This run uses the IHP SG13G2 PDK with a modified .lib file. The gates' delay, capacitance and power values were changed, so the results differ from those of the original IHP SG13G2. The other PDK files (.lef, .gds, wire RC) are unchanged.

### config.mk
export PLATFORM = ihp-sg13g2
export DESIGN_NAME = mem_port_arbiter_flat
export DESIGN_NICKNAME = d
export VERILOG_FILES = /design/src/rtl/mem_port_arbiter_pkg.sv /design/src/rtl/mem_port_arbiter_if.sv /design/src/rtl/mpa_lat_counter.sv /design/src/rtl/mem_port_arbiter.sv /design/src/flat_wrapper.sv
export SDC_FILE = /design/constraint.sdc
export NUM_CORES = 1
export LEC_CHECK = 0
export BUFFER_PORTS_ARGS = -buffer_cell sg13g2_buf_1
export CAP_MARGIN = 25
export CORE_AREA = 20 20 128 131
export CTS_BUF_LIST = sg13g2_buf_16
export CTS_CLUSTER_DIAMETER = 80
export DETAILED_ROUTE_END_ITERATION = 10
export DIE_AREA = 0 0 148 151
export LIB_FILES = /design/modified/sg13g2_stdcell_typ_1p20V_25C.lib
export PLACE_DENSITY = 0.83
export SYNTH_ARGS = -nofsm -noshare
export SYNTH_HDL_FRONTEND = slang
export SYNTH_SLANG_ARGS = --single-unit
export TNS_END_PERCENT = 20
### constraint.sdc
create_clock -name clk -period 1.97 [get_ports clk]
set_input_delay 0.197 -clock clk [delete_from_list [all_inputs] [get_ports clk]]
set_output_delay 0.197 -clock clk [all_outputs]
set_load 0.01 [all_outputs]
### src/rtl/mem_port_arbiter_pkg.sv
// Shared types for the IF/MEM unified-memory port arbiter.
package mem_port_arbiter_pkg;

  typedef enum logic [1:0] {
    StIdle,
    StBusyI,
    StBusyD,
    StAck
  } mpa_state_e;

  typedef enum logic {
    OwnI,
    OwnD
  } mpa_owner_e;

  // Width of a down-counter that must hold the value lat.
  function automatic int unsigned cnt_width(input int unsigned lat);
    return (lat < 2) ? 1 : $clog2(lat + 1);
  endfunction

endpackage

### src/rtl/mem_port_arbiter_if.sv
// Pipeline-side requests/responses plus the memory-side bus of the shared port arbiter.
interface mem_port_arbiter_if #(
  parameter int unsigned ADDR_W = 16,
  parameter int unsigned DATA_W = 16
);
  logic              hlt;
  logic              if_req;
  logic [ADDR_W-1:0] if_addr;
  logic [DATA_W-1:0] if_rdata;
  logic              if_ack;
  logic              d_re;
  logic              d_we;
  logic [ADDR_W-1:0] d_addr;
  logic [DATA_W-1:0] d_wdata;
  logic [DATA_W-1:0] d_rdata;
  logic              d_ack;
  logic              stall_if;
  logic              stall_d;
  logic              mem_en;
  logic              mem_we;
  logic [ADDR_W-1:0] mem_addr;
  logic [DATA_W-1:0] mem_wdata;
  logic [DATA_W-1:0] mem_rdata;

  modport master (
    output hlt, if_req, if_addr, d_re, d_we, d_addr, d_wdata, mem_rdata,
    input  if_rdata, if_ack, d_rdata, d_ack, stall_if, stall_d,
    input  mem_en, mem_we, mem_addr, mem_wdata
  );

  modport slave (
    input  hlt, if_req, if_addr, d_re, d_we, d_addr, d_wdata, mem_rdata,
    output if_rdata, if_ack, d_rdata, d_ack, stall_if, stall_d,
    output mem_en, mem_we, mem_addr, mem_wdata
  );
endinterface

### src/rtl/mpa_lat_counter.sv
// Access-length counter: loads LAT on accept, counts down, flags the last access cycle.
module mpa_lat_counter
  import mem_port_arbiter_pkg::*;
#(
  parameter int unsigned LAT = 2
) (
  input  logic clk,
  input  logic rst_n,
  input  logic load,
  output logic last
);
  localparam int unsigned CntW = cnt_width(LAT);

  logic [CntW-1:0] cnt_q, cnt_d;

  always_comb begin
    cnt_d = cnt_q;
    if (load) begin
      cnt_d = CntW'(LAT);
    end else if (cnt_q != '0) begin
      cnt_d = cnt_q - 1'b1;
    end
  end

  always_ff @(posedge clk or negedge rst_n) begin
    if (!rst_n) begin
      cnt_q <= '0;
    end else begin
      cnt_q <= cnt_d;
    end
  end

  assign last = (cnt_q == CntW'(1));

endmodule

### src/rtl/mem_port_arbiter.sv
// Serialises IF fetches and MEM loads/stores onto one single-ported memory, data first.
module mem_port_arbiter
  import mem_port_arbiter_pkg::*;
#(
  parameter int unsigned ADDR_W = 16,
  parameter int unsigned DATA_W = 16,
  parameter int unsigned LAT    = 2
) (
  input logic               clk,
  input logic               rst_n,
  mem_port_arbiter_if.slave bus
);
  mpa_state_e        state_q, state_d;
  mpa_owner_e        owner_q, owner_d;
  logic [ADDR_W-1:0] mem_addr_q;
  logic [DATA_W-1:0] mem_wdata_q;
  logic [DATA_W-1:0] if_rdata_q;
  logic [DATA_W-1:0] d_rdata_q;
  logic              we_q;

  logic in_ack, busy, can_accept;
  logic d_pend, i_pend, accept_d, accept_i, accept;
  logic cnt_last, capture;
  logic if_ack, d_ack;

  assign in_ack     = (state_q == StAck);
  assign busy       = (state_q == StBusyI) || (state_q == StBusyD);
  assign can_accept = (state_q == StIdle) || in_ack;

  // The requester being acked this cycle still holds its req; it must not be re-accepted.
  assign d_pend   = (bus.d_re | bus.d_we) & ~(in_ack & (owner_q == OwnD));
  assign i_pend   = bus.if_req & ~bus.hlt & ~(in_ack & (owner_q == OwnI));
  assign accept_d = can_accept & d_pend;
  assign accept_i = can_accept & ~d_pend & i_pend;
  assign accept   = accept_d | accept_i;
  assign capture  = busy & cnt_last & ~we_q;

  mpa_lat_counter #(
    .LAT (LAT)
  ) u_lat_counter (
    .clk   (clk),
    .rst_n (rst_n),
    .load  (accept),
    .last  (cnt_last)
  );

  always_comb begin
    state_d = state_q;
    owner_d = owner_q;
    unique case (state_q)
      StIdle, StAck: begin
        if (accept_d) begin
          state_d = StBusyD;
          owner_d = OwnD;
        end else if (accept_i) begin
          state_d = StBusyI;
          owner_d = OwnI;
        end else begin
          state_d = StIdle;
        end
      end
      StBusyI, StBusyD: begin
        if (cnt_last) state_d = StAck;
      end
      default: state_d = StIdle;
    endcase
  end

  always_ff @(posedge clk or negedge rst_n) begin
    if (!rst_n) begin
      state_q <= StIdle;
      owner_q <= OwnI;
    end else begin
      state_q <= state_d;
      owner_q <= owner_d;
    end
  end

  always_ff @(posedge clk or negedge rst_n) begin
    if (!rst_n) begin
      mem_addr_q  <= '0;
      mem_wdata_q <= '0;
      we_q        <= 1'b0;
      if_rdata_q  <= '0;
      d_rdata_q   <= '0;
    end else begin
      if (accept_d) begin
        mem_addr_q  <= bus.d_addr;
        mem_wdata_q <= bus.d_wdata;
        we_q        <= bus.d_we;
      end else if (accept_i) begin
        mem_addr_q <= bus.if_addr;
        we_q       <= 1'b0;
      end
      if (capture) begin
        if (owner_q == OwnD) begin
          d_rdata_q <= bus.mem_rdata;
        end else begin
          if_rdata_q <= bus.mem_rdata;
        end
      end
    end
  end

  assign if_ack = in_ack & (owner_q == OwnI);
  assign d_ack  = in_ack & (owner_q == OwnD);

  assign bus.if_ack    = if_ack;
  assign bus.d_ack     = d_ack;
  assign bus.if_rdata  = if_rdata_q;
  assign bus.d_rdata   = d_rdata_q;
  assign bus.stall_if  = bus.if_req & ~if_ack;
  assign bus.stall_d   = (bus.d_re | bus.d_we) & ~d_ack;
  // Enable stays up through an ACK that hands the port straight to the next requester.
  assign bus.mem_en    = busy | (in_ack & accept);
  assign bus.mem_we    = busy & we_q;
  assign bus.mem_addr  = mem_addr_q;
  assign bus.mem_wdata = mem_wdata_q;

endmodule

### src/flat_wrapper.sv
// flat-port wrapper written by rule: the top's interface ports become plain ports
module mem_port_arbiter_flat import mem_port_arbiter_pkg::*;
#(
  parameter int unsigned ADDR_W = 16,
  parameter int unsigned DATA_W = 16,
  parameter int unsigned LAT    = 2
)
  (clk, rst_n, bus_hlt, bus_if_req, bus_if_addr, bus_d_re, bus_d_we, bus_d_addr, bus_d_wdata, bus_mem_rdata, bus_if_rdata, bus_if_ack, bus_d_rdata, bus_d_ack, bus_stall_if, bus_stall_d, bus_mem_en, bus_mem_we, bus_mem_addr, bus_mem_wdata);
  mem_port_arbiter_if #(.ADDR_W(ADDR_W), .DATA_W(DATA_W)) bus_i ();
  input logic clk;
  input logic rst_n;
  input wire logic [$bits(bus_i.hlt)-1:0] bus_hlt;
  input wire logic [$bits(bus_i.if_req)-1:0] bus_if_req;
  input wire logic [$bits(bus_i.if_addr)-1:0] bus_if_addr;
  input wire logic [$bits(bus_i.d_re)-1:0] bus_d_re;
  input wire logic [$bits(bus_i.d_we)-1:0] bus_d_we;
  input wire logic [$bits(bus_i.d_addr)-1:0] bus_d_addr;
  input wire logic [$bits(bus_i.d_wdata)-1:0] bus_d_wdata;
  input wire logic [$bits(bus_i.mem_rdata)-1:0] bus_mem_rdata;
  output wire logic [$bits(bus_i.if_rdata)-1:0] bus_if_rdata;
  output wire logic [$bits(bus_i.if_ack)-1:0] bus_if_ack;
  output wire logic [$bits(bus_i.d_rdata)-1:0] bus_d_rdata;
  output wire logic [$bits(bus_i.d_ack)-1:0] bus_d_ack;
  output wire logic [$bits(bus_i.stall_if)-1:0] bus_stall_if;
  output wire logic [$bits(bus_i.stall_d)-1:0] bus_stall_d;
  output wire logic [$bits(bus_i.mem_en)-1:0] bus_mem_en;
  output wire logic [$bits(bus_i.mem_we)-1:0] bus_mem_we;
  output wire logic [$bits(bus_i.mem_addr)-1:0] bus_mem_addr;
  output wire logic [$bits(bus_i.mem_wdata)-1:0] bus_mem_wdata;
  assign bus_i.hlt = bus_hlt;
  assign bus_i.if_req = bus_if_req;
  assign bus_i.if_addr = bus_if_addr;
  assign bus_i.d_re = bus_d_re;
  assign bus_i.d_we = bus_d_we;
  assign bus_i.d_addr = bus_d_addr;
  assign bus_i.d_wdata = bus_d_wdata;
  assign bus_i.mem_rdata = bus_mem_rdata;
  assign bus_if_rdata = bus_i.if_rdata;
  assign bus_if_ack = bus_i.if_ack;
  assign bus_d_rdata = bus_i.d_rdata;
  assign bus_d_ack = bus_i.d_ack;
  assign bus_stall_if = bus_i.stall_if;
  assign bus_stall_d = bus_i.stall_d;
  assign bus_mem_en = bus_i.mem_en;
  assign bus_mem_we = bus_i.mem_we;
  assign bus_mem_addr = bus_i.mem_addr;
  assign bus_mem_wdata = bus_i.mem_wdata;
  mem_port_arbiter #(.ADDR_W(ADDR_W), .DATA_W(DATA_W), .LAT(LAT)) u_core (.clk(clk), .rst_n(rst_n), .bus(bus_i));
endmodule
### ihp-sg13g2_excerpts/config.mk
# From ihp-sg13g2/config.mk (excerpt)
# The design's config.mk overrides what is set with ?=.
export DONT_USE_CELLS += \
sg13g2_lgcp_1 \
sg13g2_sighold \
sg13g2_slgcp_1 \
sg13g2_dfrbp_2
export CORE_MARGIN ?= 17.5
export PLACE_DENSITY ?= 0.65
export MIN_ROUTING_LAYER    ?= Metal2
export MAX_ROUTING_LAYER    ?= Metal5
### ihp-sg13g2_excerpts/tech.lef
# From ihp-sg13g2/lef/sg13g2_tech.lef (excerpt)
LAYER Metal2
  TYPE ROUTING ;
  DIRECTION VERTICAL ;
  PITCH 0.48 ;
  WIDTH 0.20 ;
END Metal2
LAYER Metal3
  TYPE ROUTING ;
  DIRECTION HORIZONTAL ;
  PITCH 0.42 ;
  WIDTH 0.20 ;
END Metal3
LAYER Metal4
  TYPE ROUTING ;
  DIRECTION VERTICAL ;
  PITCH 0.48 ;
  WIDTH 0.20 ;
END Metal4
LAYER Metal5
  TYPE ROUTING ;
  DIRECTION HORIZONTAL ;
  PITCH 0.42 ;
  WIDTH 0.20 ;
END Metal5
# From ihp-sg13g2/lef/sg13g2_stdcell.lef (excerpt)
SITE CoreSite
  CLASS CORE ;
  SIZE 0.48 BY 3.78 ;
END CoreSite
### ihp-sg13g2_excerpts/setRC.tcl
# From ihp-sg13g2/setRC.tcl (excerpt)
# Resistance in kohm and capacitance in pF, per um of wire. Final timing uses extracted values instead.
set_layer_rc -layer Metal2 -resistance 2.53519E-03 -capacitance 1.69121E-04
set_layer_rc -layer Metal3 -resistance 1.54329E-03 -capacitance 1.82832E-04
set_layer_rc -layer Metal4 -resistance 6.31424E-04 -capacitance 1.66454E-04
set_layer_rc -layer Metal5 -resistance 6.84051E-04 -capacitance 8.57431E-05
set_wire_rc -signal -resistance 2.07259E-03 -capacitance 1.73072E-04
set_wire_rc -clock -resistance 2.48603E-03 -capacitance 1.44812E-04
### ihp-sg13g2_excerpts/modified/cells.lib
/* Modified .lib (not the original IHP SG13G2 values) */
/* An excerpt, not the whole library; the values are the modified ones that the flow read. Cells:
   for some kinds of gate, the type with the most total area after synthesis of the first run. It
   also covers part of the worst setup path after synthesis of the first run. Delay tables are given
   for some arcs of that path, cut to the rows and columns near its slews and loads. Where several
   tables fit an arc's edges, the slowest sets its delay; tables that set no delay on this path are
   left out. The other tables are samples, cut to their first index points. Other cells, attributes
   and tables are omitted. */
/* /design/modified/sg13g2_stdcell_typ_1p20V_25C.lib (modified) */
library (sg13g2_stdcell_typ_1p20V_25C) {
  delay_model : table_lookup;
  capacitive_load_unit (1,pf);
  leakage_power_unit : "1pW";
  time_unit : "1ns";
  voltage_unit : "1V";
  input_threshold_pct_fall : 50;
  input_threshold_pct_rise : 50;
  nom_voltage : 1.2;
  output_threshold_pct_fall : 50;
  output_threshold_pct_rise : 50;
  slew_lower_threshold_pct_fall : 20;
  slew_lower_threshold_pct_rise : 20;
  slew_upper_threshold_pct_fall : 80;
  slew_upper_threshold_pct_rise : 80;
  power_lut_template (POWER_7x7ds1) {
    variable_1 : input_transition_time;
    variable_2 : total_output_net_capacitance;
  }
  lu_table_template (TIMING_DELAY_7x7ds1) {
    variable_1 : input_net_transition;
    variable_2 : total_output_net_capacitance;
  }
  power_lut_template (passive_POWER_7x1ds1) {
    variable_1 : input_transition_time;
  }
  cell (sg13g2_a21oi_1) {
    area : 9.072;
    cell_leakage_power : 57.2385;
    pin (Y) {
      direction : "output";
      function : "!((A1*A2)+B1)";
      max_capacitance : 0.3;
      timing () {
        related_pin : "A1";
        timing_sense : negative_unate;
        timing_type : combinational;
        cell_rise (TIMING_DELAY_7x7ds1) {
          index_1 ("0.0186, 0.0966");
          index_2 ("0.001, 0.0234");
          values ( \
            "0.0820928, 0.31273", \
            "0.127134, 0.369533" \
          );
        }
      }
    }
    pin (A1) {
      direction : "input";
      capacitance : 0.00250155;
    }
    pin (A2) {
      direction : "input";
      capacitance : 0.00253108;
    }
    pin (B1) {
      direction : "input";
      capacitance : 0.00238898;
    }
  }
  cell (sg13g2_and2_1) {
    area : 9.072;
    cell_leakage_power : 66.0528;
    pin (X) {
      direction : "output";
      function : "(A*B)";
      max_capacitance : 0.3;
      timing () {
        related_pin : "B";
        timing_sense : positive_unate;
        timing_type : combinational;
        cell_rise (TIMING_DELAY_7x7ds1) {
          index_1 ("0.0186, 0.0966");
          index_2 ("0.001, 0.0234, 0.039");
          values ( \
            "0.118344, 0.233311, 0.306106", \
            "0.169976, 0.286261, 0.35915" \
          );
        }
      }
    }
    pin (A) {
      direction : "input";
      capacitance : 0.00167809;
    }
    pin (B) {
      direction : "input";
      capacitance : 0.00167384;
    }
  }
  cell (sg13g2_and3_1) {
    area : 12.7008;
    pin (X) {
      direction : "output";
      function : "(A*B*C)";
      max_capacitance : 0.3;
      timing () {
        related_pin : "B";
        timing_sense : positive_unate;
        timing_type : combinational;
        cell_rise (TIMING_DELAY_7x7ds1) {
          index_1 ("0.0186, 0.0966, 0.174");
          index_2 ("0.001, 0.0234, 0.039");
          values ( \
            "0.165505, 0.291535, 0.365191", \
            "0.216734, 0.343968, 0.417685", \
            "0.254769, 0.384783, 0.458666" \
          );
        }
      }
    }
    pin (A) {
      direction : "input";
      capacitance : 0.00167358;
    }
    pin (B) {
      direction : "input";
      capacitance : 0.00165951;
    }
    pin (C) {
      direction : "input";
      capacitance : 0.00166484;
    }
  }
  cell (sg13g2_buf_16) {
    area : 45.36;
    pin (X) {
      direction : "output";
      function : "A";
      max_capacitance : 4.8;
      timing () {
        related_pin : "A";
        timing_sense : positive_unate;
        timing_type : combinational;
        cell_rise (TIMING_DELAY_7x7ds1) {
          index_1 ("0.0186, 0.0966, 0.174");
          index_2 ("0.001, 0.3744, 0.624");
          values ( \
            "0.0940289, 0.218303, 0.292325", \
            "0.157265, 0.283544, 0.35741", \
            "0.198284, 0.327949, 0.401488" \
          );
        }
      }
    }
    pin (A) {
      direction : "input";
      capacitance : 0.0112529;
    }
  }
  cell (sg13g2_buf_8) {
    area : 23.5872;
    cell_leakage_power : 304.784;
    pin (X) {
      direction : "output";
      function : "A";
      max_capacitance : 2.4;
      internal_power () {
        related_pin : "A";
        rise_power (POWER_7x7ds1) {
          index_1 ("0.0186, 0.0966");
          index_2 ("0.001, 0.1872, 0.312");
          values ( \
            "0.0542518, 0.0604565, 0.0607704", \
            "0.0531831, 0.0574766, 0.0589611" \
          );
        }
      }
    }
    pin (A) {
      direction : "input";
      capacitance : 0.00565341;
    }
  }
  cell (sg13g2_dfrbpq_1) {
    area : 48.9888;
    cell_leakage_power : 204.206;
    pin (Q) {
      direction : "output";
      function : "IQ";
      max_capacitance : 0.3;
      timing () {
        related_pin : "CLK";
        timing_sense : non_unate;
        timing_type : rising_edge;
        cell_rise (TIMING_DELAY_7x7ds1) {
          index_1 ("0.0186, 0.0966, 0.174");
          index_2 ("0.001, 0.0234");
          values ( \
            "0.198516, 0.281376", \
            "0.246231, 0.329822", \
            "0.278831, 0.362268" \
          );
        }
      }
    }
    pin (CLK) {
      direction : "input";
      capacitance : 0.00229883;
      internal_power () {
        rise_power (passive_POWER_7x1ds1) {
          index_1 ("0.0186, 0.0966, 0.174");
          values ( \
            "0.013698, 0.013219, 0.0132518" \
          );
        }
      }
    }
    pin (D) {
      direction : "input";
      capacitance : 0.00117828;
    }
    pin (RESET_B) {
      direction : "input";
      capacitance : 0.00422193;
    }
    ff (IQ,IQN) {
      clear : "RESET_B'";
      clocked_on : "CLK";
      next_state : "D";
    }
  }
  cell (sg13g2_inv_1) {
    area : 5.4432;
    cell_leakage_power : 28.9815;
    pin (Y) {
      direction : "output";
      function : "!(A)";
      max_capacitance : 0.3;
      timing () {
        related_pin : "A";
        timing_sense : negative_unate;
        timing_type : combinational;
        cell_rise (TIMING_DELAY_7x7ds1) {
          index_1 ("0.0186, 0.0966");
          index_2 ("0.001, 0.0234");
          values ( \
            "0.03496, 0.144325", \
            "0.0677168, 0.216544" \
          );
        }
      }
    }
    pin (A) {
      direction : "input";
      capacitance : 0.00223661;
    }
  }
  cell (sg13g2_mux2_1) {
    area : 18.144;
    cell_leakage_power : 100.999;
    pin (X) {
      direction : "output";
      function : "(!S*A0)+(S*A1)";
      max_capacitance : 0.3;
      timing () {
        related_pin : "S";
        timing_sense : negative_unate;
        timing_type : combinational;
        when : "(A0 * !A1)";
        cell_fall (TIMING_DELAY_7x7ds1) {
          index_1 ("0.0186, 0.0966, 0.174");
          index_2 ("0.001, 0.0234");
          values ( \
            "0.167714, 0.247668", \
            "0.20811, 0.287976", \
            "0.233852, 0.313575" \
          );
        }
      }
      internal_power () {
        related_pin : "S";
        rise_power (POWER_7x7ds1) {
          index_1 ("0.0186, 0.0966");
          index_2 ("0.001, 0.0234");
          values ( \
            "0.012889, 0.0134295", \
            "0.0127593, 0.0132724" \
          );
        }
      }
    }
    pin (A0) {
      direction : "input";
      capacitance : 0.00214102;
    }
    pin (A1) {
      direction : "input";
      capacitance : 0.00222115;
    }
    pin (S) {
      direction : "input";
      capacitance : 0.00388874;
    }
  }
  cell (sg13g2_nand2b_1) {
    area : 9.072;
    cell_leakage_power : 68.1675;
    pin (Y) {
      direction : "output";
      function : "!(!A_N*B)";
      max_capacitance : 0.3;
      timing () {
        related_pin : "A_N";
        timing_sense : positive_unate;
        timing_type : combinational;
        cell_rise (TIMING_DELAY_7x7ds1) {
          index_1 ("0.0186, 0.0966");
          index_2 ("0.001, 0.0234, 0.039");
          values ( \
            "0.082302, 0.18575, 0.254513", \
            "0.134997, 0.239346, 0.308405" \
          );
        }
      }
    }
    pin (A_N) {
      direction : "input";
      capacitance : 0.00210765;
    }
    pin (B) {
      direction : "input";
      capacitance : 0.00284385;
    }
  }
  cell (sg13g2_nor2b_1) {
    area : 9.072;
    cell_leakage_power : 112.022;
    pin (Y) {
      direction : "output";
      function : "!(A+!B_N)";
      max_capacitance : 0.3;
      timing () {
        related_pin : "A";
        timing_sense : negative_unate;
        timing_type : combinational;
        cell_rise (TIMING_DELAY_7x7ds1) {
          index_1 ("0.0186, 0.0966, 0.174");
          index_2 ("0.001, 0.0234, 0.039");
          values ( \
            "0.0356752, 0.169769, 0.260839", \
            "0.0588366, 0.205394, 0.296579", \
            "0.0713225, 0.23917, 0.331794" \
          );
        }
      }
    }
    pin (A) {
      direction : "input";
      capacitance : 0.00213414;
    }
    pin (B_N) {
      direction : "input";
      capacitance : 0.00165413;
    }
  }
  cell (sg13g2_o21ai_1) {
    area : 9.072;
    cell_leakage_power : 64.5864;
    pin (Y) {
      direction : "output";
      function : "!((A1+A2)*B1)";
      max_capacitance : 0.3;
      timing () {
        related_pin : "A1";
        timing_sense : negative_unate;
        timing_type : combinational;
        cell_rise (TIMING_DELAY_7x7ds1) {
          index_1 ("0.0186, 0.0966, 0.174");
          index_2 ("0.001, 0.0234");
          values ( \
            "0.0895676, 0.29966", \
            "0.127767, 0.343083", \
            "0.152605, 0.380245" \
          );
        }
      }
    }
    pin (A1) {
      direction : "input";
      capacitance : 0.00340527;
    }
    pin (A2) {
      direction : "input";
      capacitance : 0.00337401;
    }
    pin (B1) {
      direction : "input";
      capacitance : 0.00324173;
    }
  }
  cell (sg13g2_or2_2) {
    area : 10.8864;
    cell_leakage_power : 132.814;
    pin (X) {
      direction : "output";
      function : "(A+B)";
      max_capacitance : 0.6;
      timing () {
        related_pin : "A";
        timing_sense : positive_unate;
        timing_type : combinational;
        cell_rise (TIMING_DELAY_7x7ds1) {
          index_1 ("0.0186, 0.0966");
          index_2 ("0.001, 0.0468");
          values ( \
            "0.070572, 0.146478", \
            "0.114609, 0.19133" \
          );
        }
      }
    }
    pin (A) {
      direction : "input";
      capacitance : 0.00174382;
    }
    pin (B) {
      direction : "input";
      capacitance : 0.00162138;
    }
  }
  cell (sg13g2_xor2_1) {
    area : 14.5152;
    cell_leakage_power : 101.649;
    pin (X) {
      direction : "output";
      function : "(A^B)";
      max_capacitance : 0.3;
      timing () {
        related_pin : "B";
        timing_sense : positive_unate;
        timing_type : combinational;
        when : "!A";
        cell_rise (TIMING_DELAY_7x7ds1) {
          index_1 ("0.0186, 0.0966, 0.174");
          index_2 ("0.001, 0.0234");
          values ( \
            "0.100311, 0.272485", \
            "0.142276, 0.31736", \
            "0.170807, 0.345993" \
          );
        }
      }
    }
    pin (A) {
      direction : "input";
      capacitance : 0.00390678;
    }
    pin (B) {
      direction : "input";
      capacitance : 0.00349221;
    }
  }
}
The following results are with the modified .lib, not the original.
# Yosys cells after proc, flatten, opt, wreduce, memory -nomap -nowiden
# Index checks and enable logic that the tools add are counted.
[totals]
latchBits = 0
regBits = 70
mem_bits_rw = 0
mem_bits_ro = 0
memories = 0
out_inout_bits = 70
[op_classes]
n_reduce_logical = 11
eq_ne = 5
order_cmp = 0
bitwise = 22
add_sub_neg = 1
n_div = 0
n_shift = 0
multipliers = 0
n_mux = 11
[ops]
columns = ["op", "n"]
rows = [
  ["$mux W16", 2],
  ["$and A1 B1 Y1", 13],
  ["$mux W2", 4],
  ["$not A1 Y1", 6],
  ["$reduce_and A2 Y1", 3],
  ["$reduce_bool A2 Y1", 3],
  ["$eq A2 B1 Y1 const B", 2],
  ["$eq A2 B2 Y1 const B", 2],
  ["$mux W1", 4],
  ["$pmux W2 S2", 1],
  ["$reduce_or A2 Y1", 2],
  ["$or A1 B1 Y1", 3],
  ["$logic_not A2 Y1", 1],
  ["$logic_or A1 B1 Y1", 2],
  ["$ne A2 B1 Y1 const B", 1],
  ["$sub A2 B1 Y2 const B", 1],
]

# Depth between registers and ports, before layout
# Gate-level depths: netlist of the first run.
[logic_depth]
depth_word = 10
ltp_mapped = 7

# By module
# From an unflattened synthesis of the first run, not the netlist that was laid out.
[unflattened]
cells_unflattened = 197
area_unflattened_um2 = 5499.4
[modules_own_cells]
columns = ["module", "n_inst", "cells_each", "area_per_inst_um2"]
rows = [
  ["mem_port_arbiter", 1, 191, 5365.2],
  ["mpa_lat_counter", 1, 6, 134.3],
]

# Worst setup path before layout of the first run
# Ideal clock, no wire load.
[synth_path]
path_type = "register to register"
from = "register u_core.state_q[1]"
to = "register u_core.d_rdata_q[10] (netlist: u_core.bus.d_rdata[10])"
path_buffers = 3
path_slack_ps = 443
arrival_time_ps = 1369
t_required_ps = 1813
stages_incl_launch_ff = 8
path_cell_list = "dfrbpq_1 > buf_16 > xor2_1 > and3_1 > and2_1 > buf_8 > buf_8 > mux2_1"
[synth_via]
elab_chain_len = 5
word_cells_on_any_way = 6
cone_classes = "2 x eq/ne; 2 x bitwise; 2 x reduce/logical"
[synth_rtl]
columns = ["element", "line", "rtl"]
rows = [
  ["start: declaration", "mem_port_arbiter.sv:13", "mpa_state_e state_q, state_d;"],
  ["start signal: assignment", "mem_port_arbiter.sv:71", "state_q <= StIdle;"],
  ["start signal: assignment", "mem_port_arbiter.sv:74", "state_q <= state_d;"],
  ["$eq A2 B1 Y1 / $eq A2 B2 Y1 (equally long branches)", "mem_port_arbiter.sv:27", "assign busy = (state_q == StBusyI) || (state_q == StBusyD);"],
  ["$logic_or A1 B1 Y1 *", "mem_port_arbiter.sv:27", ""],
  ["$and A1 B1 Y1 * (2 in a row)", "mem_port_arbiter.sv:36", "assign capture = busy & cnt_last & ~we_q;"],
  ["$reduce_and A2 Y1 (no line) *", "n/a", ""],
  ["end signal: assignment", "mem_port_arbiter.sv:97", "d_rdata_q <= bus.mem_rdata;"],
  ["end: declaration", "mem_port_arbiter.sv:18", "logic [DATA_W-1:0] d_rdata_q;"],
]
# Every way passes the cells marked *; elsewhere a longest branch is shown, timed or not.
# A chain may end at the register's enable or synchronous reset.

# Final worst setup path of the first run
[layout_path]
from = "register u_core.state_q[1]"
to = "output bus_mem_en"
[layout_via]
elab_chain_len = 10
word_cells_on_any_way = 19
cone_classes = "3 x eq/ne; 13 x bitwise; 3 x reduce/logical"
[layout_rtl]
columns = ["element", "line", "rtl"]
rows = [
  ["$eq A2 B2 Y1", "mem_port_arbiter.sv:26", "assign in_ack = (state_q == StAck);"],
  ["$and A1 B1 Y1", "mem_port_arbiter.sv:31", "assign d_pend = (bus.d_re | bus.d_we) & ~(in_ack & (owner_q == OwnD));"],
  ["$not A1 Y1", "mem_port_arbiter.sv:31", ""],
  ["$and A1 B1 Y1", "mem_port_arbiter.sv:31", ""],
  ["$not A1 Y1", "mem_port_arbiter.sv:34", "assign accept_i = can_accept & ~d_pend & i_pend;"],
  ["$and A1 B1 Y1 (2 in a row)", "mem_port_arbiter.sv:34", ""],
  ["$or A1 B1 Y1", "mem_port_arbiter.sv:35", "assign accept = accept_d | accept_i;"],
  ["$and A1 B1 Y1", "mem_port_arbiter.sv:115", "assign bus.mem_en = busy | (in_ack & accept);"],
  ["$or A1 B1 Y1 *", "mem_port_arbiter.sv:115", ""],
  ["end: declaration", "flat_wrapper.sv:26", "output wire logic [$bits(bus_i.mem_en)-1:0] bus_mem_en;"],
]
# Marks and branches as above.

# Cells and area after synthesis of the first run, for the excerpt's cell types
[synth_cell_usage]
columns = ["cell", "n", "total_area_um2"]
rows = [
  ["dfrbpq_1", 70, 3429.2],
  ["mux2_1", 78, 1415.2],
  ["buf_8", 6, 141.5],
  ["buf_16", 2, 90.7],
  ["nor2b_1", 6, 54.4],
  ["a21oi_1", 4, 36.3],
  ["and2_1", 4, 36.3],
  ["and3_1", 2, 25.4],
  ["nand2b_1", 2, 18.1],
  ["o21ai_1", 2, 18.1],
  ["inv_1", 3, 16.3],
  ["xor2_1", 1, 14.5],
  ["or2_2", 1, 10.9],
  ["other types (11)", 17, 201.4],
  ["total", 198, 5508.5],
]

# Cell delays on the worst setup path before layout of the first run
# Ideal clock, no wire load.
[synth_launch]
path_type = "register to register"
launch_clock_arrival_ns = 0.0000
[synth_path_arcs]
columns = ["cell", "arc", "edge_in_out", "in_slew_ns", "load_cap_pF", "arc_delay_ns"]
rows = [
  ["dfrbpq_1", "CLK to Q", "rise to rise", 0.0000, 0.0114, 0.2257],
  ["buf_16", "A to X", "rise to rise", 0.0727, 0.0227, 0.1452],
  ["xor2_1", "B to X", "rise to rise", 0.0373, 0.0034, 0.1289],
  ["and3_1", "B to X", "rise to rise", 0.0771, 0.0034, 0.2174],
  ["and2_1", "B to X", "rise to rise", 0.0573, 0.0058, 0.1685],
  ["buf_8", "A to X", "rise to rise", 0.0646, 0.0293, 0.1501],
  ["buf_8", "A to X", "rise to rise", 0.0505, 0.0392, 0.1451],
  ["mux2_1", "S to X", "rise to fall", 0.0574, 0.0012, 0.1885],
]
[synth_capture]
arrival_time_ns = 1.3693
t_required_ns = 1.8125
path_slack_ns = 0.4432

The following results are with the modified .lib, not the original.
==> out/results.tsv, run 1 <==
stage	metric	value	unit
status	status	finished, violations left	
status	violations	fanout limit	
synthesis	yosys_warnings	1	
route	remaining_drc_errors	0	
timing	fmax	548	MHz
route	vias_per_cell	5.41	
route	routed_wl	11800	µm
finish	num-nets-final	446	
timing	maxSlewViolCount	0	
synthesis	synth_seq_area_share	62.3	%
floorplan	io_pins	140	
synthesis	avgSynthCellArea	27.8	µm²
route	first_pass_iters	4	
floorplan	fp.dieArea	22300	µm²
finish	layout_common_cells	buf_1, mux2_1, dfrbpq_1	
synthesis	ys_types	24	
timing	fin_tns_setup	0	ns
clock_network	clk_pin_slew	0.04	ns
setup_path	endpoint_kind	primary output	
finish	n_antenna_cell	0	
clock_network	cts_inserted_buffers	17	
finish	final_common_cell	buf_1	
setup_path	critPathRequiredTime	1.77	ns
power_and_ir_drop	combPwrFrac	19.6	%
global_routing	grt_pass1_wl	17600	µm
power_and_ir_drop	switching_share	14.3	%
worst_hold_path	hold_class	input port to flip-flop	
timing	rsz0062_at_grt	yes	
clock_network	clk_path_buf_depth	2	
setup_path	cp_max_fo	7	
timing	slew_headroom	86.6	%
place	finalWeightedCongestion	0.609	
finish	drive_above_1_share	7.81	%
finish	multi_input_area	1790	µm²
clock_network	tritoncts	done	
power_and_ir_drop	seqPwrFrac	49.5	%
global_routing	grt_max_degree	17	
global_routing	overflow	0	
timing	drv_fanout	1	
power_and_ir_drop	p_int	0.00620	W
clock_network	clock-root-buffer	buf_16	
clock_network	htreeDepth	4	
finish	fillerInstances	535	
route	wl_per_cell	30.7	µm
global_routing	grt_use_total	7.48	%
setup_path	cp.arrival	1.63	ns
route	drt_iter0_drc	73	
power_and_ir_drop	powerDensity	988	nW/µm²
power_and_ir_drop	leakage	128	nW
place	dp_hpwl	9610	µm
synthesis	ys_ff_latch	70	
power_and_ir_drop	ir_drop	12.2	mV
global_routing	grt_antenna_before_repair	0	
finish	seq_area	3430	µm²
route	route.vias.total	2077	
floorplan	tapCellCount	0	
setup_path	critical_path_class	flip-flop to primary output	
timing	finalClockSkew	0.00430	ns
place	dpl-instance-area	6480	µm²
timing	hold_viol_final	0	
synthesis	synthCells	198	
run	drv_cap	0	
floorplan	coreArea	11400	µm²
synthesis	syn-num-nets	268	
finish	design_area	7330	µm²
clock_network	cts_hold_buffers	0	
timing	worst_slew_pin_slew	0.337	ns
floorplan	fp.dieW	148	µm
floorplan	initial_core_util	48.4	%
route	ant_nets	0	
power_and_ir_drop	clkPwrFrac	30.9	%
place	numPortBuffers	139	
finish	area_delta_synth_final	33.0	%
power_and_ir_drop	p_switching	0.00104	W
clock_network	clock_latency	0.33	ns
timing	period_needed	1.82	ns
power_and_ir_drop	power	0.00724	W
synthesis	syn_area	5510	µm²
floorplan	rows	28	
clock_network	cts_sinks	70	
timing	setup_viol	0	
finish	final_core_util	64.4	%
setup_path	critPathLaunchType	flip-flop	
global_routing	grt_pass1_vias	2367	
timing	fin_crit_sh	92.6	%
floorplan	die_y	151	µm
-- timing repair --
item	in CTS	in global routing
setup buffers	0	0
setup endpoints to repair	0	21
gates resized for setup	0	5
-- through the flow --
step / hold WS [ns] / setup slack, ns / std cells
2_1_floorplan: 0.295 / 0.443 / 198
3_3_place_gp: 0.310 / 0.180 / 357
3_5_place_dp: 0.331 / 0.0749 / 357
4_1_cts: 0.106 / 0.0494 / 384
5_1_grt: 0.0977 / -0.00638 / 384
6_report: 0.123 / 0.146 / 384
-- Yosys cell counts --
cell | count | share of area, %
mux2_1 | 78 | 26
dfrbpq_1 | 70 | 62
buf_8 | 6 | 2.6
nor2b_1 | 6 | 0.99
a21oi_1 | 4 | 0.66
and2_1 | 4 | 0.66
inv_1 | 3 | 0.30
nor2_1 | 3 | 0.40
a21o_1 | 2 | 0.46
and3_1 | 2 | 0.46
buf_16 | 2 | 1.6
buf_4 | 2 | 0.53
mux2_2 | 2 | 0.72
nand2_1 | 2 | 0.26
nand2b_1 | 2 | 0.33
o21ai_1 | 2 | 0.33
a21oi_2 | 1 | 0.26
buf_2 | 1 | 0.16
nand2b_2 | 1 | 0.26
nand3b_1 | 1 | 0.23
nor3_1 | 1 | 0.16
nor4_1 | 1 | 0.20
or2_2 | 1 | 0.20
xor2_1 | 1 | 0.26
-- sequential cells by signal, indices dropped and copies added (netlist names) --
| name | flops |
|---|---|
| u_core.bus.d_rdata | 16 |
| u_core.bus.if_rdata | 16 |
| u_core.bus.mem_addr | 16 |
| u_core.bus.mem_wdata | 16 |
| u_core.owner_q | 1 |
| u_core.state_q | 2 |
| u_core.u_lat_counter.cnt_q | 2 |
| u_core.we_q | 1 |
-- layout make-up --
| class | instances | area share, % |
|---|---|---|
| timing repair buffer | 170 | 17.3 |
| clock inverter | 10 | 0.743 |
| multi-input combinational | 114 | 24.5 |
| clock buffer | 17 | 10.5 |
| inverter | 3 | 0.223 |
| sequential | 70 | 46.8 |
-- routing by layer --
metal	routed length (µm)	global-route usage, %	vias to the layer above
Metal1	-	-	1125
Metal2	5960	17.8	940
Metal3	5770	12.8	12
Metal4	56	0	0
Metal5	0	0	-
-- logic make-up after synthesis --
kind of cell              synth area share (%)
AOI/OAI and AO/OA                         1.71
xor gates and xnor gates                 0.264
buffers and inverters                     5.20
DFF                                       62.3
muxes                                     26.4
and+or+nand+nor                           4.15
-- worst max-delay path, stage by stage (launching register included) --
cell and delay [ns]:
dfrbpq_1 0.29, buf_1 0.22, nor4_1 0.07, o21ai_1 0.24, nor2b_1 0.16, a21oi_1 0.12, buf_1 0.19
-- path summary, 6_finish.rpt --
path	startpoint	endpoint	slack [ns]	cells past startpoint
worst max register to register	u_core.state_q[0]	u_core.bus.d_rdata[14]	0.17	5
max in group asynchronous	rst_n	u_core.bus.if_rdata[14]	0.82	3
worst min register to register	u_core.u_lat_counter.cnt_q[0]	u_core.u_lat_counter.cnt_q[0]	0.33	1
worst max-delay path	u_core.state_q[1]	bus_mem_en	0.15	6
worst min-delay path	bus_d_wdata[0]	u_core.bus.mem_wdata[0]	0.12	2
min in group asynchronous	rst_n	u_core.bus.mem_addr[6]	0.40	1
-- power groups by stage --
stage	Clock, W	Sequential, W	Combinational [W]
after floorplan	0	0.00370	0.000796
after global placement	0	0.00359	0.00141
after detailed placement	0	0.00360	0.00145
after CTS	0.00226	0.00359	0.00145
after global routing	0.00232	0.00363	0.00153
final	0.00224	0.00358	0.00142
Power figures use the tool's default switching activity.
==> run 2: changes to the inputs <==
--- a/config.mk
+++ b/config.mk
@@ -7,13 +7,13 @@
 export LEC_CHECK = 0
 export BUFFER_PORTS_ARGS = -buffer_cell sg13g2_buf_1
 export CAP_MARGIN = 25
-export CORE_AREA = 20 20 128 131
+export CORE_AREA = 20 20 173 176
 export CTS_BUF_LIST = sg13g2_buf_16
 export CTS_CLUSTER_DIAMETER = 80
 export DETAILED_ROUTE_END_ITERATION = 10
-export DIE_AREA = 0 0 148 151
+export DIE_AREA = 0 0 193 196
 export LIB_FILES = /design/modified/sg13g2_stdcell_typ_1p20V_25C.lib
-export PLACE_DENSITY = 0.83
+export PLACE_DENSITY = 0.48
 export SYNTH_ARGS = -nofsm -noshare
 export SYNTH_HDL_FRONTEND = slang
 export SYNTH_SLANG_ARGS = --single-unit
The following results are with the modified .lib, not the original.
==> run 2 against run 1 <==
The flow still finishes with violations (fanout limit). Wire length grew 0.41%. First-iteration DRC count shrank 14%. Critical endpoint unchanged. Via count shrank 2.9%. Utilization shrank 32 points. Hold slack lost 0.0017 ns. Maximum frequency shrank 4.7%. Non-clock buffer count grew 2. Highest routed layer unchanged. Critical path type unchanged. Cell area grew 0.89%. Die area grew 69%. Register-to-register slack lost 0.06 ns. Setup slack lost 0.089 ns.
==> out/results.tsv, run 2 (synthesis results as in run 1) <==
stage	metric	value	unit	change
status	status	finished, violations left		
status	violations	fanout limit		
floorplan	initial_core_util	23.9	%	-25 points
global_routing	grt_antenna_before_repair	0		unchanged
floorplan	io_pins	140		unchanged
finish	seq_area	3430	µm²	unchanged
clock_network	tritoncts	done		
place	placed_cells	358		+0.28%
route	drt-metal2-wl	5910	µm	-0.81%
route	ant_nets	0		unchanged
finish	layout_common_cells	buf_1, mux2_1, dfrbpq_1		
finish	multi_input_area	1790	µm²	unchanged
power_and_ir_drop	power	0.00724	W	about the same
run	drv_cap	0		unchanged
clock_network	htreeDepth	4		unchanged
timing	maxSlewViolCount	0		unchanged
route	first_pass_iters	4		unchanged
floorplan	die_y	196	µm	+30%
worst_hold_path	hold_class	input port to flip-flop		
finish	n_antenna_cell	0		unchanged
clock_network	clock-root-buffer	buf_16		
finish	num-nets-final	448		+0.45%
power_and_ir_drop	ir_drop	4.85	mV	-60%
finish	fillerInstances	1494		+180%
timing	slew_headroom	87.7	%	+1.1 points
clock_network	cts_sinks	70		unchanged
finish	area_delta_synth_final	34.2	%	
finish	final_common_cell	buf_1		
setup_path	critPathLaunchType	flip-flop		
timing	holdWs	0.122	ns	-0.00174 ns
floorplan	fp.dieArea	37800	µm²	+69%
floorplan	coreArea	23100	µm²	+100%
clock_network	clock_latency	0.33	ns	about the same
place	dp_hpwl	9720	µm	+1.1%
timing	fmax	523	MHz	-4.7%
floorplan	rows	40		+43%
route	remaining_drc_errors	0		unchanged
route	route.metal4.wl	5	µm	-91%
clock_network	clk_path_buf_depth	2		unchanged
finish	drive_above_1_share	10.4	%	+2.6 points
power_and_ir_drop	powerDensity	980	nW/µm²	-0.85%
setup_path	cp_max_fo	7		unchanged
route	routed_wl	11800	µm	+0.41%
setup_path	cp.arrival	1.72	ns	+0.09 ns
clock_network	cts_inserted_buffers	17		unchanged
finish	final_cells	386		+0.52%
route	metal3_length	5920	µm	+2.5%
clock_network	cts_hold_buffers	0		unchanged
floorplan	tapCellCount	0		unchanged
global_routing	grt_pass1_vias	2425		+2.5%
setup_path	critical_path_class	flip-flop to primary output		
place	numPortBuffers	139		unchanged
setup_path	critPathRequiredTime	1.77	ns	about the same
route	vias_per_cell	5.23		-3.4%
timing	worst_slew_pin_slew	0.309	ns	-0.0282 ns
timing	hold_viol_final	0		unchanged
route	wl_per_cell	30.7	µm	-0.11%
timing	rsz0062_at_grt	yes		
route	drt_iter0_drc	63		-14%
global_routing	overflow	0		unchanged
setup_path	endpoint_kind	primary output		
power_and_ir_drop	leakage	416	nW	+220%
place	dpl-instance-area	6500	µm²	+0.28%
timing	fin_crit_sh	97.1	%	+4.5 points
timing	setup_viol	0		unchanged
route	route.vias.total	2017		-2.9%
clock_network	clk_pin_slew	0.04	ns	about the same
global_routing	grt_max_degree	17		unchanged
place	finalWeightedCongestion	0.556		-8.7%
timing	drv_fanout	1		unchanged
timing	period_needed	1.91	ns	+0.0894 ns
floorplan	fp.dieW	193	µm	+30%
global_routing	grt_use_total	4.35	%	-3.1 points
global_routing	grt_pass1_wl	17700	µm	+0.53%
finish	design_area	7390	µm²	+0.89%
timing	finalClockSkew	0.00255	ns	-0.00175 ns
-- run 2: cell types whose count changed in the layout (fill, tap and decap cells not counted) --
cell,before,now
buf_4,3,1
buf_1,162,154
buf_8,0,3
buf_2,5,14
-- run 2: worst paths after layout --
path,slack (ns),depth (start not counted),to,from
setup reg to reg,0.11,5,u_core.bus.mem_addr[14],u_core.state_q[1]
setup / recovery,0.06,6,bus_mem_en,u_core.state_q[1]
hold reg to reg,0.33,1,u_core.u_lat_counter.cnt_q[0],u_core.u_lat_counter.cnt_q[0]
max in group asynchronous,1.05,3,u_core.bus.d_rdata[3],rst_n
hold / removal,0.12,2,u_core.bus.mem_wdata[15],bus_d_wdata[15]
min in group asynchronous,0.36,1,u_core.bus.mem_addr[10],rst_n
-- run 2: power breakdown --
part / internal, W / switching (W) / total (W)
combinational: 0.000959 / 0.000458 / 0.00142
sequential: 0.00341 / 0.000161 / 0.00357
clock: 0.00185 / 0.000404 / 0.00226
total: 0.00622 / 0.00102 / 0.00724
-- run 2: routing by layer --
layer   global-route usage, %  vias to the layer above  part of all wire, %
Metal5                      0                        -                    0
Metal3                   7.79                        2                   50
Metal1                      -                     1118                    -
Metal2                   9.74                      897                   50
Metal4                      0                        0                0.042
-- run 2: timing repair --
action,in CTS,in global routing
resized for setup,3,10
pin swaps,0,2
setup buffers,0,1
setup endpoints to repair,1,10
-- run 2: layout make-up --
cell class | instances | share of cell area (%)
Multi-Input combinational cell | 114 | 24.2
Sequential cell | 70 | 46.4
Clock inverter | 10 | 0.736
Inverter | 3 | 0.221
Clock buffer | 17 | 10.4
Timing Repair Buffer | 172 | 18.0
-- run 2: worst max-delay path, cell delays in order, from the launching register on --
cell	delay [ns]
dfrbpq_1	0.31
nand3b_1	0.25
a21oi_2	0.26
buf_8	0.22
nor2b_1	0.04
a21oi_1	0.12
buf_2	0.19
-- run 2: metrics by stage --
step           setup WS (ns)  TNS (ns)  utilization [%]
6_report              0.0565         0             32.0
5_1_grt              -0.0717    -0.267             32.0
4_1_cts              0.00919         0             31.8
3_5_place_dp          0.0857         0             28.2
3_3_place_gp          0.0877         0             28.2
2_1_floorplan          0.443         0                -
==> run 3: changes to the inputs <==
--- a/config.mk
+++ b/config.mk
@@ -5,15 +5,16 @@
 export SDC_FILE = /design/constraint.sdc
 export NUM_CORES = 1
 export LEC_CHECK = 0
+export ABC_AREA = 1
 export BUFFER_PORTS_ARGS = -buffer_cell sg13g2_buf_1
 export CAP_MARGIN = 25
-export CORE_AREA = 20 20 173 176
+export CORE_AREA = 20 20 181 184
 export CTS_BUF_LIST = sg13g2_buf_16
 export CTS_CLUSTER_DIAMETER = 80
 export DETAILED_ROUTE_END_ITERATION = 10
-export DIE_AREA = 0 0 193 196
+export DIE_AREA = 0 0 201 204
 export LIB_FILES = /design/modified/sg13g2_stdcell_typ_1p20V_25C.lib
-export PLACE_DENSITY = 0.48
+export PLACE_DENSITY = 0.47
 export SYNTH_ARGS = -nofsm -noshare
 export SYNTH_HDL_FRONTEND = slang
 export SYNTH_SLANG_ARGS = --single-unit
The following results are with the modified .lib, not the original.
==> run 3 against run 2 <==
The flow still finishes with violations (fanout limit). Clock power hardly changed. Sequential power grew 4%. Sequential share of layout area is 3.5 points lower. Non-clock buffer count up 23. Power up 13%.
==> out/results.tsv, run 3 <==
stage	metric	value	unit	change
status	status	finished, violations left		
status	violations	fanout limit		
timing	fmax	571	MHz	+9.2%
worst_hold_path	hold_path_depth	3		+1
place	numPortBuffers	139		unchanged
floorplan	tapCellCount	0		unchanged
timing	maxSlewViolCount	0		unchanged
synthesis	ys_types	20		-17%
global_routing	overflow	0		unchanged
finish	num-nets-final	638		+42%
synthesis	syn-num-nets	444		+66%
setup_path	critPathRequiredTime	1.77	ns	about the same
setup_path	reg2reg_depth	8		+3
setup_path	critical_path_class	flip-flop to primary output		
finish	final_common_cell	buf_1		
finish	design_area	8010	µm²	+8.3%
finish	drive_above_1_share	10.8	%	+0.40 points
run	drv_cap	0		unchanged
global_routing	grt_max_degree	17		unchanged
setup_path	cp_max_fo	7		unchanged
finish	layout_common_cells	buf_1, nor2_1, dfrbpq_1		
global_routing	grt_antenna_before_repair	0		unchanged
timing	slew_headroom	85.5	%	-2.2 points
power_and_ir_drop	leakage	465	nW	+12%
timing	fin_ws	0.217	ns	+0.161 ns
global_routing	grt_pass1_wl	21900	µm	+24%
synthesis	synth_area_leader_cell	dfrbpq_1		
route	route.vias.total	2886		+43%
finish	n_antenna_cell	0		unchanged
floorplan	io_pins	140		unchanged
setup_path	rrSetupSlack	0.25	ns	+0.14 ns
floorplan	rows	42		+5.0%
floorplan	die_y	204	µm	+4.1%
timing	fin_tns_setup	0	ns	unchanged
clock_network	clk_pin_slew	0.04	ns	about the same
route	drt_iter0_drc	85		+35%
timing	rsz0062_at_grt	no		
setup_path	cp.arrival	1.56	ns	-0.16 ns
synthesis	synth_seq_area_share	56.3	%	-6.0 points
timing	drv_fanout	1		unchanged
route	vias_per_cell	5.01		-4.1%
synthesis	synth_top_area_share	56.3	%	-6.0 points
timing	fin_crit_sh	89.0	%	-8.2 points
clock_network	clk_path_buf_depth	2		unchanged
route	ant_nets	0		unchanged
power_and_ir_drop	ir_drop	8.12	mV	+68%
route	first_pass_iters	4		unchanged
clock_network	cts_inserted_buffers	17		unchanged
synthesis	synth_common_cells	nor2_1, dfrbpq_1, nor3_1		
route	routed_wl	14800	µm	+25%
clock_network	cts_hold_buffers	0		unchanged
clock_network	cts_sinks	70		unchanged
route	wl_per_cell	25.7	µm	-16%
clock_network	clock_latency	0.34	ns	about the same
finish	fillerInstances	1741		+17%
place	dp_hpwl	12300	µm	+27%
timing	setup_viol	0		unchanged
power_and_ir_drop	powerDensity	1020	nW/µm²	+4.2%
timing	hold_viol_final	0		unchanged
synthesis	syn_area	6090	µm²	+11%
setup_path	r2r_start	u_core.state_q[0]		
synthesis	synthCells	374		+89%
setup_path	critPathLaunchType	flip-flop		
global_routing	grt_use_total	4.90	%	+0.55 points
timing	finalClockSkew	0.0133	ns	+0.0108 ns
timing	worst_slew_pin_slew	0.363	ns	+0.0540 ns
place	dpl-instance-area	7100	µm²	+9.2%
synthesis	ys_top_cells_by_area	dfrbpq_1, nor2_1, nor3_1		
synthesis	yosys_warnings	1		unchanged
floorplan	coreArea	25500	µm²	+11%
worst_hold_path	min-delay-start	bus_d_wdata[6]		
route	remaining_drc_errors	0		unchanged
global_routing	grt_pass1_vias	3190		+32%
synthesis	synth.most_common_cell	nor2_1		
place	finalWeightedCongestion	0.545		-2.0%
setup_path	rr_endpoint	u_core.bus.if_rdata[10]		
setup_path	endpoint_kind	primary output		
clock_network	clock-root-buffer	buf_16		
floorplan	fp.dieW	201	µm	+4.1%
place	place_ws	0.165	ns	+0.0796 ns
floorplan	initial_core_util	23.9	%	about the same
worst_hold_path	hold_class	input port to flip-flop		
clock_network	htreeDepth	4		unchanged
clock_network	tritoncts	done		
synthesis	ys.flop_type	dfrbpq_1		
synthesis	ys_ff_latch	70		unchanged
finish	area_delta_synth_final	31.4	%	
timing	period_needed	1.75	ns	-0.161 ns
synthesis	avgSynthCellArea	16.3	µm²	-41%
worst_hold_path	holdPathEnd	u_core.bus.mem_wdata[6]		
floorplan	fp.dieArea	41000	µm²	+8.4%
## run 3: cell count changes after synthesis, sizes merged, moves of 4 or more
cell / previous run / this run
nor2: 3 / 158
nand2: 2 / 20
buf: 11 / 20
mux2: 80 / 0
inv: 3 / 27
o21ai: 2 / 16
nor3: 1 / 54
and2: 4 / 0
a21oi: 5 / 0
## run 3: kinds of logic after synthesis
group / synth area share [%]
XOR/XNOR: 0.238
flip-flops: 56.3
AND/OR/NAND/NOR: 32.4
buffers and inverters: 8.73
AO/OA/AOI/OAI: 2.38
## run 3: repair_timing
| item | in CTS | in global routing |
|---|---|---|
| setup buffers | 3 | 4 |
| gates resized for setup | 0 | 6 |
| pin swaps | 1 | 1 |
| setup endpoints to repair | 1 | 1 |
## run 3: final cells by class
type	count	area, µm²	share of cell area (%)
repair buffers	195	1460	18.3
clock buffers	17	771	9.63
inverters	27	152	1.90
multi-input cells	257	2130	26.6
clock inverters	10	54.4	0.680
flip-flops and latches	70	3430	42.9
## run 3: worst max path at each step
stage / from / end / slack (ns) / depth (start not counted)
global route: u_core.state_q[0] / bus_mem_en / 0.02 / 8
global placement: u_core.state_q[1] / u_core.bus.mem_wdata[3] / 0.28 / 7
CTS: u_core.state_q[1] / bus_mem_en / 0.03 / 7
floorplan: u_core.state_q[1] / bus_mem_en / 0.66 / 7
detailed placement: u_core.state_q[1] / u_core.bus.mem_wdata[3] / 0.17 / 7
finish: u_core.state_q[0] / bus_mem_en / 0.22 / 8
## run 3: power by group
group	switching (W)	internal (W)
clock	0.000402	0.00185
combinational	0.00101	0.00118
sequential	0.000181	0.00355
## run 3: per-stage QoR
step / instances / hold WS, ns / util, % / power, W
CTS: 572 / 0.0923 / 31.1 / 0.00822
finish: 576 / 0.117 / 31.4 / 0.00817
detailed placement: 542 / 0.311 / 27.8 / 0.00593
global route: 576 / 0.0740 / 31.4 / 0.00862
floorplan: 374 / 0.288 / - / 0.00531
global placement: 542 / 0.309 / 27.8 / 0.00590
## run 3: worst max-delay path, stage by stage, from the launching register on
cell	delay (ns)
dfrbpq_1	0.25
xnor2_1	0.18
buf_1	0.19
nor2b_1	0.13
inv_2	0.07
nor2b_2	0.10
nor3_1	0.06
nor2_1	0.09
buf_8	0.16
## run 3: routing by layer
metal   up-vias  GRT usage, %  routed length, µm
Metal5        -             0                  0
Metal4        0             0                 36
Metal3       15          8.90               7380
Metal2     1244          10.8               7360
Metal1     1627             -                  -
